$ cat config.mk
export PLATFORM = asap7
export DESIGN_NAME = uart_tx_fifo_sender
export DESIGN_NICKNAME = d
export VERILOG_FILES = /design/src/rtl/uart_tx_fifo_sender.sv
export SDC_FILE = /design/constraint.sdc
export NUM_CORES = 1
export LEC_CHECK = 0
export BUFFER_PORTS_ARGS = -buffer_cell BUFx4_ASAP7_75t_R
export CAP_MARGIN = 5
export CELL_PAD_IN_SITES_DETAIL_PLACEMENT = 1
export CELL_PAD_IN_SITES_GLOBAL_PLACEMENT = 2
export CORE_MARGIN = 2
export CORE_UTILIZATION = 38
export CORNER = TC
export CTS_BUF_LIST = BUFx8_ASAP7_75t_R
export DETAILED_ROUTE_END_ITERATION = 12
export GPL_TIMING_DRIVEN = 0
export HOLD_SLACK_MARGIN = 3.0
export PLACE_DENSITY = 0.9
export SLEW_MARGIN = 20
export SYNTH_ARGS = -nofsm -noshare
export SYNTH_HDL_FRONTEND = slang
export SYNTH_SLANG_ARGS = --single-unit
$ cat constraint.sdc
# times in ps, capacitances in fF
create_clock -name clk -period 310 [get_ports clk]
set_input_delay 15.5 -clock clk [delete_from_list [all_inputs] [get_ports clk]]
set_output_delay 15.5 -clock clk [all_outputs]
set_load 3 [all_outputs]
$ cat src/rtl/uart_tx_fifo_sender.sv
// Circular byte FIFO feeding a UART transmitter one byte at a time.
// Each pop raises a one-cycle start pulse; the next pop waits until the transmitter's busy flag settles.
module uart_tx_fifo_sender #(
    parameter int DEPTH        = 8,
    parameter int ADDR_W       = 3,
    parameter int BUSY_TIMEOUT = 4
) (
    input  logic              clk,
    input  logic              reset,
    input  logic              i_push,
    input  logic [7:0]        i_push_data,
    output logic              o_full,
    output logic              o_empty,
    output logic [ADDR_W:0]   o_count,
    output logic              o_overflow,
    input  logic              i_tx_busy,
    output logic [7:0]        o_tx_data,
    output logic              o_tx_start
);

    localparam int TW = (BUSY_TIMEOUT > 1) ? $clog2(BUSY_TIMEOUT) : 1;
    localparam logic [TW-1:0] TMO_LAST = TW'(BUSY_TIMEOUT - 1);

    typedef enum logic [1:0] {IDLE, START, WAIT_BUSY, WAIT_DONE} state_t;

    logic [7:0]        mem [DEPTH];
    logic [ADDR_W-1:0] wr_ptr;
    logic [ADDR_W-1:0] rd_ptr;
    logic [ADDR_W:0]   count;
    state_t            state;
    state_t            state_nxt;
    logic [TW-1:0]     tmo;
    logic [TW-1:0]     tmo_nxt;
    logic              push_ok;
    logic              pop;

    assign o_count = count;
    assign o_full  = (count == (ADDR_W+1)'(DEPTH));
    assign o_empty = (count == '0);
    assign push_ok = i_push && !o_full;

    always_comb begin
        state_nxt = state;
        tmo_nxt   = tmo;
        pop       = 1'b0;
        case (state)
            IDLE: begin
                if (!o_empty && !i_tx_busy) begin
                    pop       = 1'b1;
                    state_nxt = START;
                end
            end
            START: begin
                tmo_nxt   = '0;
                state_nxt = i_tx_busy ? WAIT_DONE : WAIT_BUSY;
            end
            WAIT_BUSY: begin
                // A transmitter that never raises busy must not stall the queue.
                if (i_tx_busy)
                    state_nxt = WAIT_DONE;
                else if (tmo == TMO_LAST)
                    state_nxt = IDLE;
                else
                    tmo_nxt = tmo + 1'b1;
            end
            WAIT_DONE: begin
                if (!i_tx_busy)
                    state_nxt = IDLE;
            end
            default: state_nxt = IDLE;
        endcase
    end

    always_ff @(posedge clk or posedge reset) begin
        if (reset) begin
            state      <= IDLE;
            tmo        <= '0;
            rd_ptr     <= '0;
            o_tx_start <= 1'b0;
            o_tx_data  <= 8'h00;
        end else begin
            state      <= state_nxt;
            tmo        <= tmo_nxt;
            o_tx_start <= pop;
            if (pop) begin
                o_tx_data <= mem[rd_ptr];
                rd_ptr    <= rd_ptr + 1'b1;
            end
        end
    end

    always_ff @(posedge clk) begin
        if (push_ok)
            mem[wr_ptr] <= i_push_data;
    end

    always_ff @(posedge clk or posedge reset) begin
        if (reset) begin
            wr_ptr     <= '0;
            count      <= '0;
            o_overflow <= 1'b0;
        end else begin
            if (push_ok)
                wr_ptr <= wr_ptr + 1'b1;
            if (i_push && o_full)
                o_overflow <= 1'b1;
            case ({push_ok, pop})
                2'b10:   count <= count + 1'b1;
                2'b01:   count <= count - 1'b1;
                default: count <= count;
            endcase
        end
    end

endmodule

==> results.sh, run 1 <==
export IMPL_vdd_drop_max_mv=4.993
export IMPL_ys_seq_area_frac=0.4573
export IMPL_path_cells="BUFx6f, AND4x2, OR3x2, INVx3, BUFx6f, AND2x4, FAx1, AND3x1, AO21x1, XNOR2x1"
export IMPL_switchingPower_uw=663.4
export IMPL_synth_area_top_cells="DFFHQNx1 31%, DFFASRHQNx1 15%, AO21x1 10%"
export IMPL_swShare=0.3442
export IMPL_wl_m2_um=581
export IMPL_ant_nets=0
export IMPL_yosysWarnings=1
export IMPL_rsz0062_at_grt="no"
export IMPL_intPower_mw=1.264
export IMPL_ios=28
export IMPL_p_total_mw=1.927
export IMPL_mappedNetlistArea_um2=60.71
export IMPL_outcome="completed"
export IMPL_cts_buffers=9
export IMPL_worst_slew_pin_slew_ps=204.3
export IMPL_dr_wl_m3_um=578
export IMPL_cp_common_cell="BUFx6f"
export IMPL_cts_tree="done"
export IMPL_finalHoldViolCount=0
export IMPL_place_area_um2=67.30
export IMPL_routed_wl_um=1272
export IMPL_critPathMaxFanout=4
export IMPL_grt_usage=0.05655
export IMPL_end_kind="flip-flop"
export IMPL_power_density_nw_per_um2=27130
export IMPL_die_h_um=16.64
export IMPL_leakage_nw=58.38
export IMPL_grt_pass1_vias=3749
export IMPL_num_rows=46
export IMPL_antenna_cells=0
export IMPL_yosysTopAreaCell="DFFHQNx1"
export IMPL_critPathMaxStageDelay_ps=59
export IMPL_syn_area_per_cell_um2=0.1358
export IMPL_drt_iter0_drc=115
export IMPL_synth_cell_types=29
export IMPL_final_cells=623
export IMPL_clock_latency_ps=55
export IMPL_die_width_um=16.64
export IMPL_worst_ep_arrival_time_ps=341
export IMPL_start_util=0.3885
export IMPL_critical_path_top_delay_family="simple AND/OR/NAND/NOR gates"
export IMPL_gp_congestion=0.5897
export IMPL_num_vias=4031
export IMPL_fillCellCount=1009
export IMPL_relSlewSlack=0.3617
export IMPL_finalCriticalPeriod_ps=302.8
export IMPL_hpwl_um=918.8
export IMPL_yosysTopAreaCellShare=0.3074
export IMPL_clk_pin_slew_worst_paths_ps=17
export IMPL_drc=0
export IMPL_fmax_ghz=3.303
export IMPL_setup_viol=0
export IMPL_syn_to_final_growth_pct=17.03
export IMPL_cpMaxStageDelayCell="DFFASRHQNx1"
export IMPL_fin_crit_sh=0.9767
export IMPL_tns_ps=0
export IMPL_firstDrtPassIters=4
export IMPL_fp_dieArea_um2=276.9
export IMPL_fin_ws_ps=7.233
export IMPL_layout_drive_gt1_share=0.3032
export IMPL_fin_nets=539
export IMPL_cts_sinks=88
export IMPL_start_kind="flip-flop"
export IMPL_cts_root_buffer="BUFx8"
export IMPL_p_comb_frac=0.473
export IMPL_hold_ws_ps=9.983
export IMPL_postLayoutCellArea_um2=71.05
export IMPL_cts_path_max_buffers=2
export IMPL_hp_class="in -> reg"
export IMPL_maxCapViolations=0
export IMPL_port_buffers=27
export IMPL_cp_buffers_inverters=3
export IMPL_netlist_instances=447
export IMPL_pwr_share_clk=0.130
export IMPL_numPlacedInstances=589
export IMPL_worstPathRequired_ps=348
export IMPL_drt_wirelength_per_cell_um=2.042
export IMPL_path_class="reg -> reg"
export IMPL_wl_m4_um=82
export IMPL_maxSlewViolCount=0
export IMPL_skew_ps=3.732
export IMPL_dp_slack_ps=-22.44
export IMPL_fin_util=0.4547
export IMPL_viasPerCell=6.470
export IMPL_seq_power_share=0.397
export IMPL_h_tree_depth=3
export IMPL_grt_overflow_total=0
export IMPL_routed_top_layer="M5"
export IMPL_ys_seq_elements=88
export IMPL_grt_start_max_net_pins=25
export IMPL_core_area_um2=156.3
export IMPL_grt_first_pass_wirelength_um=1984
## area by class of cell
class / instances / area, µm² / share of cell area
timing repair buffer: 46 / 4.272 / 0.06013
tie: 24 / 1.050 / 0.01478
buffer: 26 / 3.835 / 0.05397
multi-input combinational: 274 / 26.58 / 0.3741
tap: 92 / 2.683 / 0.03776
inverter: 57 / 2.522 / 0.03550
sequential: 88 / 27.76 / 0.3907
clock inverter: 4 / 0.2479 / 0.003489
clock buffer: 12 / 2.100 / 0.02955
## synthesized netlist by cell type, drive strengths merged
cell / n
BUF: 27
TIEHI: 1
XOR2: 1
OA211: 35
AND4: 4
AO21: 78
AND3: 6
OAI21: 5
NAND2: 37
FA: 1
DFFHQN: 64
NAND3: 1
OR3: 2
OR4: 10
XNOR2: 6
OA21: 12
AND2: 13
NOR2: 62
DFFASRHQN: 24
OR5: 1
INV: 57
## layout by cell type, fill, tap and decap left out, types with 2 or more instances in the layout
cell	Yosys	final
INVx3	0	2
NAND2x1	37	37
AO21x1	72	72
DFFASRHQNx1	24	24
BUFx8	0	12
XNOR2x2	4	4
BUFx2	10	19
BUFx4	0	27
BUFx6f	10	11
AND3x1	6	6
TIEHIx1	1	24
OA21x2	12	12
XNOR2x1	2	2
AND2x2	13	12
OR4x1	10	10
AND4x1	3	3
DFFHQNx1	64	64
OA211x2	35	35
BUFx3	0	9
OAI21x1	5	5
INVx1	56	58
AO21x2	6	6
NOR2x1	62	62
BUFx12f	6	6
## power groups by stage
stage	clock [mW]	combinational, mW	sequential [mW]
after CTS	0.254	0.919	0.766
after detailed placement	0	0.887	0.783
after global routing	0.264	0.961	0.776
final	0.251	0.912	0.765
after global placement	0	0.877	0.779
after floorplan	0	0.749	0.767
## worst paths after layout
kind	from	end	slack, ps	cells past startpoint
worst min register to register	o_overflow	o_overflow	68	2
worst max-delay path	o_count[2]	o_count[2]	7	10
worst max register to register	o_count[2]	o_count[2]	7	10
min in group asynchronous	reset	o_tx_data[0]	16	2
worst min-delay path	i_push	o_overflow	10	3
max in group asynchronous	reset	o_tx_data[1]	257	2
## cells by family after synthesis
logic type      count (synthesis)  synth area share
flops                          88            0.4573
xor+xnor                        7           0.01897
buf+inv                        84            0.1052
fa+ha+maj                       1          0.003362
simple gates                  136            0.2037
other cells                     1         0.0007205
compound gates                130            0.2109
## timing repair
item / 4_1_cts / 5_1_grt
setup buffers: 7 / 2
endpoints found under the setup margin: 2 / 1
pin swaps: 2 / 4
hold endpoints to repair: 67 / 0
gates cloned: 0 / 0
resized for setup: 1 / 0
hold buffers: 10 / 0
## state kept, by name, summed over array words and instances (netlist names)
name and count:
mem 64, o_count 4, o_overflow 1, o_tx_data 8, o_tx_start 1, rd_ptr 3, state 2, tmo 2
wr_ptr 3
## worst reg2reg max path: stages (launching register included)
cell	delay (ps)
DFFASRHQNx1	59
BUFx6f	20
AND4x2	37
OR3x2	22
INVx3	10
BUFx6f	18
AND2x4	18
FAx1	27
AND3x1	31
AO21x1	22
XNOR2x1	23
## per-layer routing
layer | global-route usage | vias to the layer above
M1 | - | 1591
M2 | 0.1403 | 2239
M3 | 0.1031 | 177
M4 | 0.01412 | 24
M5 | 0.01846 | 0
M6 | 0 | 0
M7 | 0 | -
(Power assumes the default switching activity.)
==> run 2: changes to the inputs <==
Settings changed: ABC_AREA from default to 1.
==> results.sh, run 2 <==
export IMPL_r2r_setup_slack_ps=6
export IMPL_hp_class="in -> reg"
export IMPL_regMostFlops="mem"
export IMPL_cpMaxStageDelayCell="DFFASRHQNx1"
export IMPL_largest_reg_flops=64
export IMPL_setup_viol=0
export IMPL_worst_r2r_cell_count=8
export IMPL_num_vias=4468
export IMPL_die_width_um=17.16
export IMPL_ant_nets=0
export IMPL_finalHoldViolCount=0
export IMPL_fmax_ghz=3.293
export IMPL_fp_dieArea_um2=294.4
export IMPL_synth_area_top_cells="DFFHQNx1 28%, DFFASRHQNx1 14%, NAND2x1 12%"
export IMPL_drt_iter0_drc=81
export IMPL_viasPerCell=6.551
export IMPL_maxSlewViolCount=0
export IMPL_path_class="reg -> reg"
export IMPL_yosys_top_cells_count="91 x NAND2x1, 82 x AO21x1, 64 x DFFHQNx1, 64 x OAI21x1, 45 x INVx1"
export IMPL_synth_cell_types=27
export IMPL_maxCapViolations=0
export IMPL_yosysTopAreaCellShare=0.2836
export IMPL_grt_start_max_net_pins=25
export IMPL_path_cells="BUFx3, BUFx3, AND2x2, AOI21x1, NAND2x1, BUFx2, AO21x1, OAI21x1"
export IMPL_worst_ep_arrival_time_ps=339
export IMPL_ys_seq_elements=88
export IMPL_syn_to_final_growth_pct=16.33
export IMPL_grt_first_pass_wirelength_um=2227
export IMPL_drc=0
export IMPL_cts_root_buffer="BUFx8"
export IMPL_core_area_um2=169.4
export IMPL_worstPathRequired_ps=345
export IMPL_drt_wirelength_per_cell_um=2.082
export IMPL_syn_area_per_cell_um2=0.1319
export IMPL_yosysMostFrequentCell="NAND2x1"
export IMPL_netlist_instances=499
export IMPL_r2r_end="o_tx_data[6]"
export IMPL_final_common_cell="NAND2x1"
export IMPL_synth_flop_cell="DFFHQNx1"
export IMPL_ys_seq_area_frac=0.4219
export IMPL_p_total_mw=1.999
export IMPL_worst_slew_pin_slew_ps=209.0
export IMPL_place_area_um2=71.68
export IMPL_leakage_nw=59.68
export IMPL_postLayoutCellArea_um2=76.55
export IMPL_vdd_drop_max_mv=4.847
export IMPL_fin_nets=595
export IMPL_end_kind="flip-flop"
export IMPL_power_density_nw_per_um2=26120
export IMPL_start_kind="flip-flop"
export IMPL_ios=28
export IMPL_layout_drive_gt1_share=0.2304
export IMPL_critPathMaxStageDelay_ps=72
export IMPL_antenna_cells=0
export IMPL_h_tree_depth=3
export IMPL_finalCriticalPeriod_ps=303.7
export IMPL_cts_sinks=88
export IMPL_hold_ws_ps=6.055
export IMPL_firstDrtPassIters=4
export IMPL_fin_crit_sh=0.9797
export IMPL_skew_ps=4.014
export IMPL_yosysWarnings=1
export IMPL_startpoint="o_count[3]"
export IMPL_yosysTopAreaCell="DFFHQNx1"
export IMPL_grt_overflow_total=0
export IMPL_final_cell_mix="87 x NAND2x1, 82 x AO21x1, 64 x OAI21x1, 64 x DFFHQNx1, 46 x INVx1"
export IMPL_min_from="i_push"
export IMPL_port_buffers=19
export IMPL_rsz0062_at_grt="yes"
export IMPL_grt_pass1_vias=4343
export IMPL_cts_buffers=9
export IMPL_relSlewSlack=0.3469
export IMPL_die_h_um=17.16
export IMPL_cts_path_max_buffers=2
export IMPL_gp_congestion=0.5779
export IMPL_tns_ps=0
export IMPL_outcome="completed"
export IMPL_cts_tree="done"
export IMPL_cp_common_cell="BUFx3"
export IMPL_start_util=0.3885
export IMPL_critPathMaxFanout=10
export IMPL_fillCellCount=1084
export IMPL_num_rows=48
export IMPL_hpwl_um=1062
export IMPL_async_flop_share=0.2727
export IMPL_grt_usage=0.05889
export IMPL_endpoint="o_tx_data[6]"
export IMPL_mappedNetlistArea_um2=65.80
export IMPL_clk_pin_slew_worst_paths_ps=17
export IMPL_clock_latency_ps=56
export IMPL_routed_wl_um=1420
export IMPL_r2r_start="o_count[3]"
## run 2: changes by cell type in the layout (fill, tap and decap cells not counted), sizes merged, moves of 7 or more
cell   previous run  this run
NAND2            37        97
OAI21             5        64
OA211            35         0
NOR2             62        30
OR3               2        26
OR4              10         0
AND2             13         4
INV              61        52
BUF              84        91
## run 2: timing repair
item | 4_1_cts | 5_1_grt
pin swaps | 5 | 5
hold endpoints to repair | 43 | 4
gates resized for setup | 0 | 4
hold buffers | 10 | 1
setup endpoints to repair | 55 | 53
setup buffers | 13 | 6
## run 2: routing by layer
metal	track usage	wire length (µm)	up-vias
M4	0.007984	66	34
M3	0.1241	720	164
M5	0.02199	48	0
M2	0.1297	584	2518
M6	0	0	0
M7	0	0	-
M1	-	-	1752
## run 2: worst min-delay path by stage
stage,end,slack (ps),cells after the start
floorplan,o_overflow,23,1
detailed placement,o_overflow,49,2
CTS,mem[2][6],-10,3
global placement,o_overflow,48,2
global route,o_overflow,4,3
finish,o_overflow,6,3
## run 2: report_power, final
part | internal [mW] | switching, mW | total (mW)
clock | 0.115 | 0.119 | 0.235
combinational | 0.453 | 0.558 | 1.01
sequential | 0.639 | 0.114 | 0.753
total | 1.21 | 0.792 | 2.00
## run 2: area by class of cell
type | instances | area (µm²) | share of cell area
Clock buffer | 10 | 1.750 | 0.02286
Tie cell | 24 | 1.050 | 0.01371
Sequential cell | 88 | 27.76 | 0.3627
Tap cell | 96 | 2.799 | 0.03657
Timing Repair Buffer | 49 | 4.520 | 0.05905
Inverter | 47 | 2.143 | 0.02800
Clock inverter | 5 | 0.3353 | 0.004381
Multi-Input combinational cell | 331 | 32.85 | 0.4291
Buffer | 32 | 3.339 | 0.04362
## run 2: kinds of logic after synthesis
kind of cell               Yosys count  share of synthesized area
and+or+nand+nor                    162                     0.2280
adders and majority gates            1                   0.003102
buffers and inverters               79                    0.08265
DFF                                 88                     0.4219
xor gates and xnor gates             7                    0.01706
AOI/OAI and AO/OA                  161                     0.2466
other                                1                  0.0006647
## run 2: critical path, delay by kind of cell, from the launching register on
kind                   cells  cell delay (ps)
AO/OA/AOI/OAI              3               60
buffers and inverters      3               98
flip-flops                 1               72
AND/OR/NAND/NOR            2               51
## run 2: per-stage QoR
| step | std cells | worst slack, ps | util |
|---|---|---|---|
| after global placement | 637 | -22.77 | 0.4232 |
| after detailed placement | 637 | -27.43 | 0.4232 |
| after global routing | 682 | -3.745 | 0.4520 |
| after floorplan | 522 | -4.390 | - |
| after CTS | 675 | -0.2762 | 0.4472 |
| final | 682 | 6.285 | 0.4520 |
==> run 3: changes to the inputs <==
Settings changed: CORE_ASPECT_RATIO from default to 0.7, CORE_UTILIZATION 38 to 45, GPL_ROUTABILITY_DRIVEN from default to 0, PLACE_DENSITY 0.9 to 0.95.
Clock period 310 ps to 365 ps, I/O delays scaled along.
==> results.sh, run 3 (same netlist as run 2, synthesis figures left out) <==
export IMPL_cts_root_buffer="BUFx8"
export IMPL_hpwl_um=1088
export IMPL_cp_num_cells=11
export IMPL_outcome="completed"
export IMPL_fmax_ghz=2.980
export IMPL_fin_nets=580
export IMPL_syn_to_final_growth_pct=12.78
export IMPL_setup_viol=0
export IMPL_antenna_cells=0
export IMPL_r2r_start="o_count[3]"
export IMPL_tns_ps=0
export IMPL_die_h_um=14.12
export IMPL_postLayoutCellArea_um2=74.21
export IMPL_worst_slew_pin_slew_ps=226.1
export IMPL_layout_drive_gt1_share=0.2063
export IMPL_worst_r2r_cell_count=11
export IMPL_hp_class="in -> reg"
export IMPL_cts_buffers=9
export IMPL_startpoint="o_count[3]"
export IMPL_start_util=0.4713
export IMPL_final_cell_mix="90 x NAND2x1, 82 x AO21x1, 64 x OAI21x1, 64 x DFFHQNx1, 45 x INVx1"
export IMPL_fin_ws_ps=29.44
export IMPL_finalHoldViolCount=0
export IMPL_relSlewSlack=0.2935
export IMPL_routed_wl_um=1417
export IMPL_ant_nets=0
export IMPL_clock_latency_ps=56
export IMPL_maxCapViolations=0
export IMPL_skew_ps=4.211
export IMPL_worstPathRequired_ps=402
export IMPL_ios=28
export IMPL_cp_buffers_inverters=4
export IMPL_vdd_drop_max_mv=4.834
export IMPL_r2r_end="o_count[2]"
export IMPL_grt_overflow_total=0
export IMPL_use_m2=0.1758
export IMPL_die_width_um=18.45
export IMPL_clk_pin_slew_worst_paths_ps=18
export IMPL_num_rows=36
export IMPL_critPathMaxStageDelay_ps=79
export IMPL_grt_busiest_layer="M2"
export IMPL_h_tree_depth=3
export IMPL_drc=0
export IMPL_finalCriticalPeriod_ps=335.6
export IMPL_end_kind="flip-flop"
export IMPL_critPathMaxFanout=6
export IMPL_grt_usage=0.06745
export IMPL_fillCellCount=941
export IMPL_start_kind="flip-flop"
export IMPL_cts_sinks=88
export IMPL_p_total_mw=1.673
export IMPL_cts_path_max_buffers=2
export IMPL_drt_wirelength_per_cell_um=2.200
export IMPL_firstDrtPassIters=4
export IMPL_regMostFlops="mem"
export IMPL_dp_slack_ps=-0.5590
export IMPL_r2r_setup_slack_ps=29
export IMPL_power_density_nw_per_um2=22540
export IMPL_fp_dieArea_um2=260.5
export IMPL_endpoint="o_count[2]"
export IMPL_final_common_cell="NAND2x1"
export IMPL_grt_pass1_vias=4065
export IMPL_path_class="reg -> reg"
export IMPL_viasPerCell=6.904
export IMPL_grt_first_pass_wirelength_um=2225
export IMPL_place_area_um2=70.84
export IMPL_rsz0062_at_grt="no"
export IMPL_worst_ep_arrival_time_ps=373
export IMPL_num_vias=4446
export IMPL_core_area_um2=139.6
export IMPL_m4_usage=0.02176
export IMPL_cpMaxStageDelayCell="DFFASRHQNx1"
export IMPL_port_buffers=19
export IMPL_maxSlewViolCount=0
export IMPL_leakage_nw=57.14
export IMPL_path_cells="INVx4, NAND2x2, OAI21x1, NAND2x1, INVx1, FAx1, INVx1, OAI21x1, INVx1, OAI21x1, NAND2x1"
export IMPL_fin_crit_sh=0.9193
export IMPL_critical_path_top_delay_family="buffers and inverters"
export IMPL_largest_reg_flops=64
export IMPL_grt_use_m3=0.1188
export IMPL_grt_start_max_net_pins=25
export IMPL_drt_iter0_drc=59
export IMPL_cts_tree="done"
run 3: cell count changes in the layout (fill, tap and decap cells not counted), sizes merged:
cell / before / now
BUF: 91 / 75
INV: 52 / 54
run 3: worst register-to-register path: stages (launching register included):
cell and delay, ps:
DFFASRHQNx1 79, INVx4 16, NAND2x2 11, OAI21x1 44, NAND2x1 25, INVx1 24
FAx1 30, INVx1 27, OAI21x1 20, INVx1 16, OAI21x1 12, NAND2x1 14
run 3: layout make-up:
| class | count | area [µm²] | share of cell area |
|---|---|---|---|
| plain buffers | 32 | 3.310 | 0.04460 |
| repair buffers | 34 | 3.106 | 0.04185 |
| well taps | 72 | 2.100 | 0.02829 |
| clock inverters | 7 | 0.5686 | 0.007662 |
| flip-flops and latches | 88 | 27.76 | 0.3741 |
| inverters | 47 | 2.129 | 0.02868 |
| multi-input cells | 331 | 32.62 | 0.4395 |
| tie cells | 24 | 1.050 | 0.01415 |
| clock buffers | 9 | 1.575 | 0.02122 |
run 3: how the worst min path moves through the flow:
stage                     startpoint    endpoint  depth (start not counted)
after floorplan               i_push  o_overflow                          1
after global placement     mem[6][1]   mem[6][1]                          1
after detailed placement   mem[6][2]   mem[6][2]                          1
after CTS                     i_push  o_overflow                          3
after global routing          i_push  o_overflow                          3
final                         i_push  o_overflow                          3
run 3: repair_timing:
action	CTS	global route
hold buffers	10	0
gates resized for setup	0	1
setup buffers	0	5
setup endpoints to repair	0	1
endpoints found under the hold margin	42	0
run 3: power by group:
group / internal [mW] / total [mW] / leakage, nW / switching [mW]
Sequential: 0.542 / 0.642 / 18.9 / 0.100
Clock: 0.0926 / 0.200 / 2.79 / 0.108
Combinational: 0.366 / 0.830 / 35.4 / 0.464
Total: 1.00 / 1.67 / 57.1 / 0.672
run 3: metrics by stage:
stage	util	std cells	hold slack, ps
after floorplan	-	522	25.46
after global placement	0.5074	613	50.32
after detailed placement	0.5074	613	50.93
after CTS	0.5280	639	6.522
after global routing	0.5315	644	6.111
final	0.5315	644	7.173
run 3: per-layer routing:
metal  wire [µm]  share of wire
M4           118          0.083
M7             0              0
M6             0              0
M3           623           0.44
M2           658           0.46
M5            18          0.013
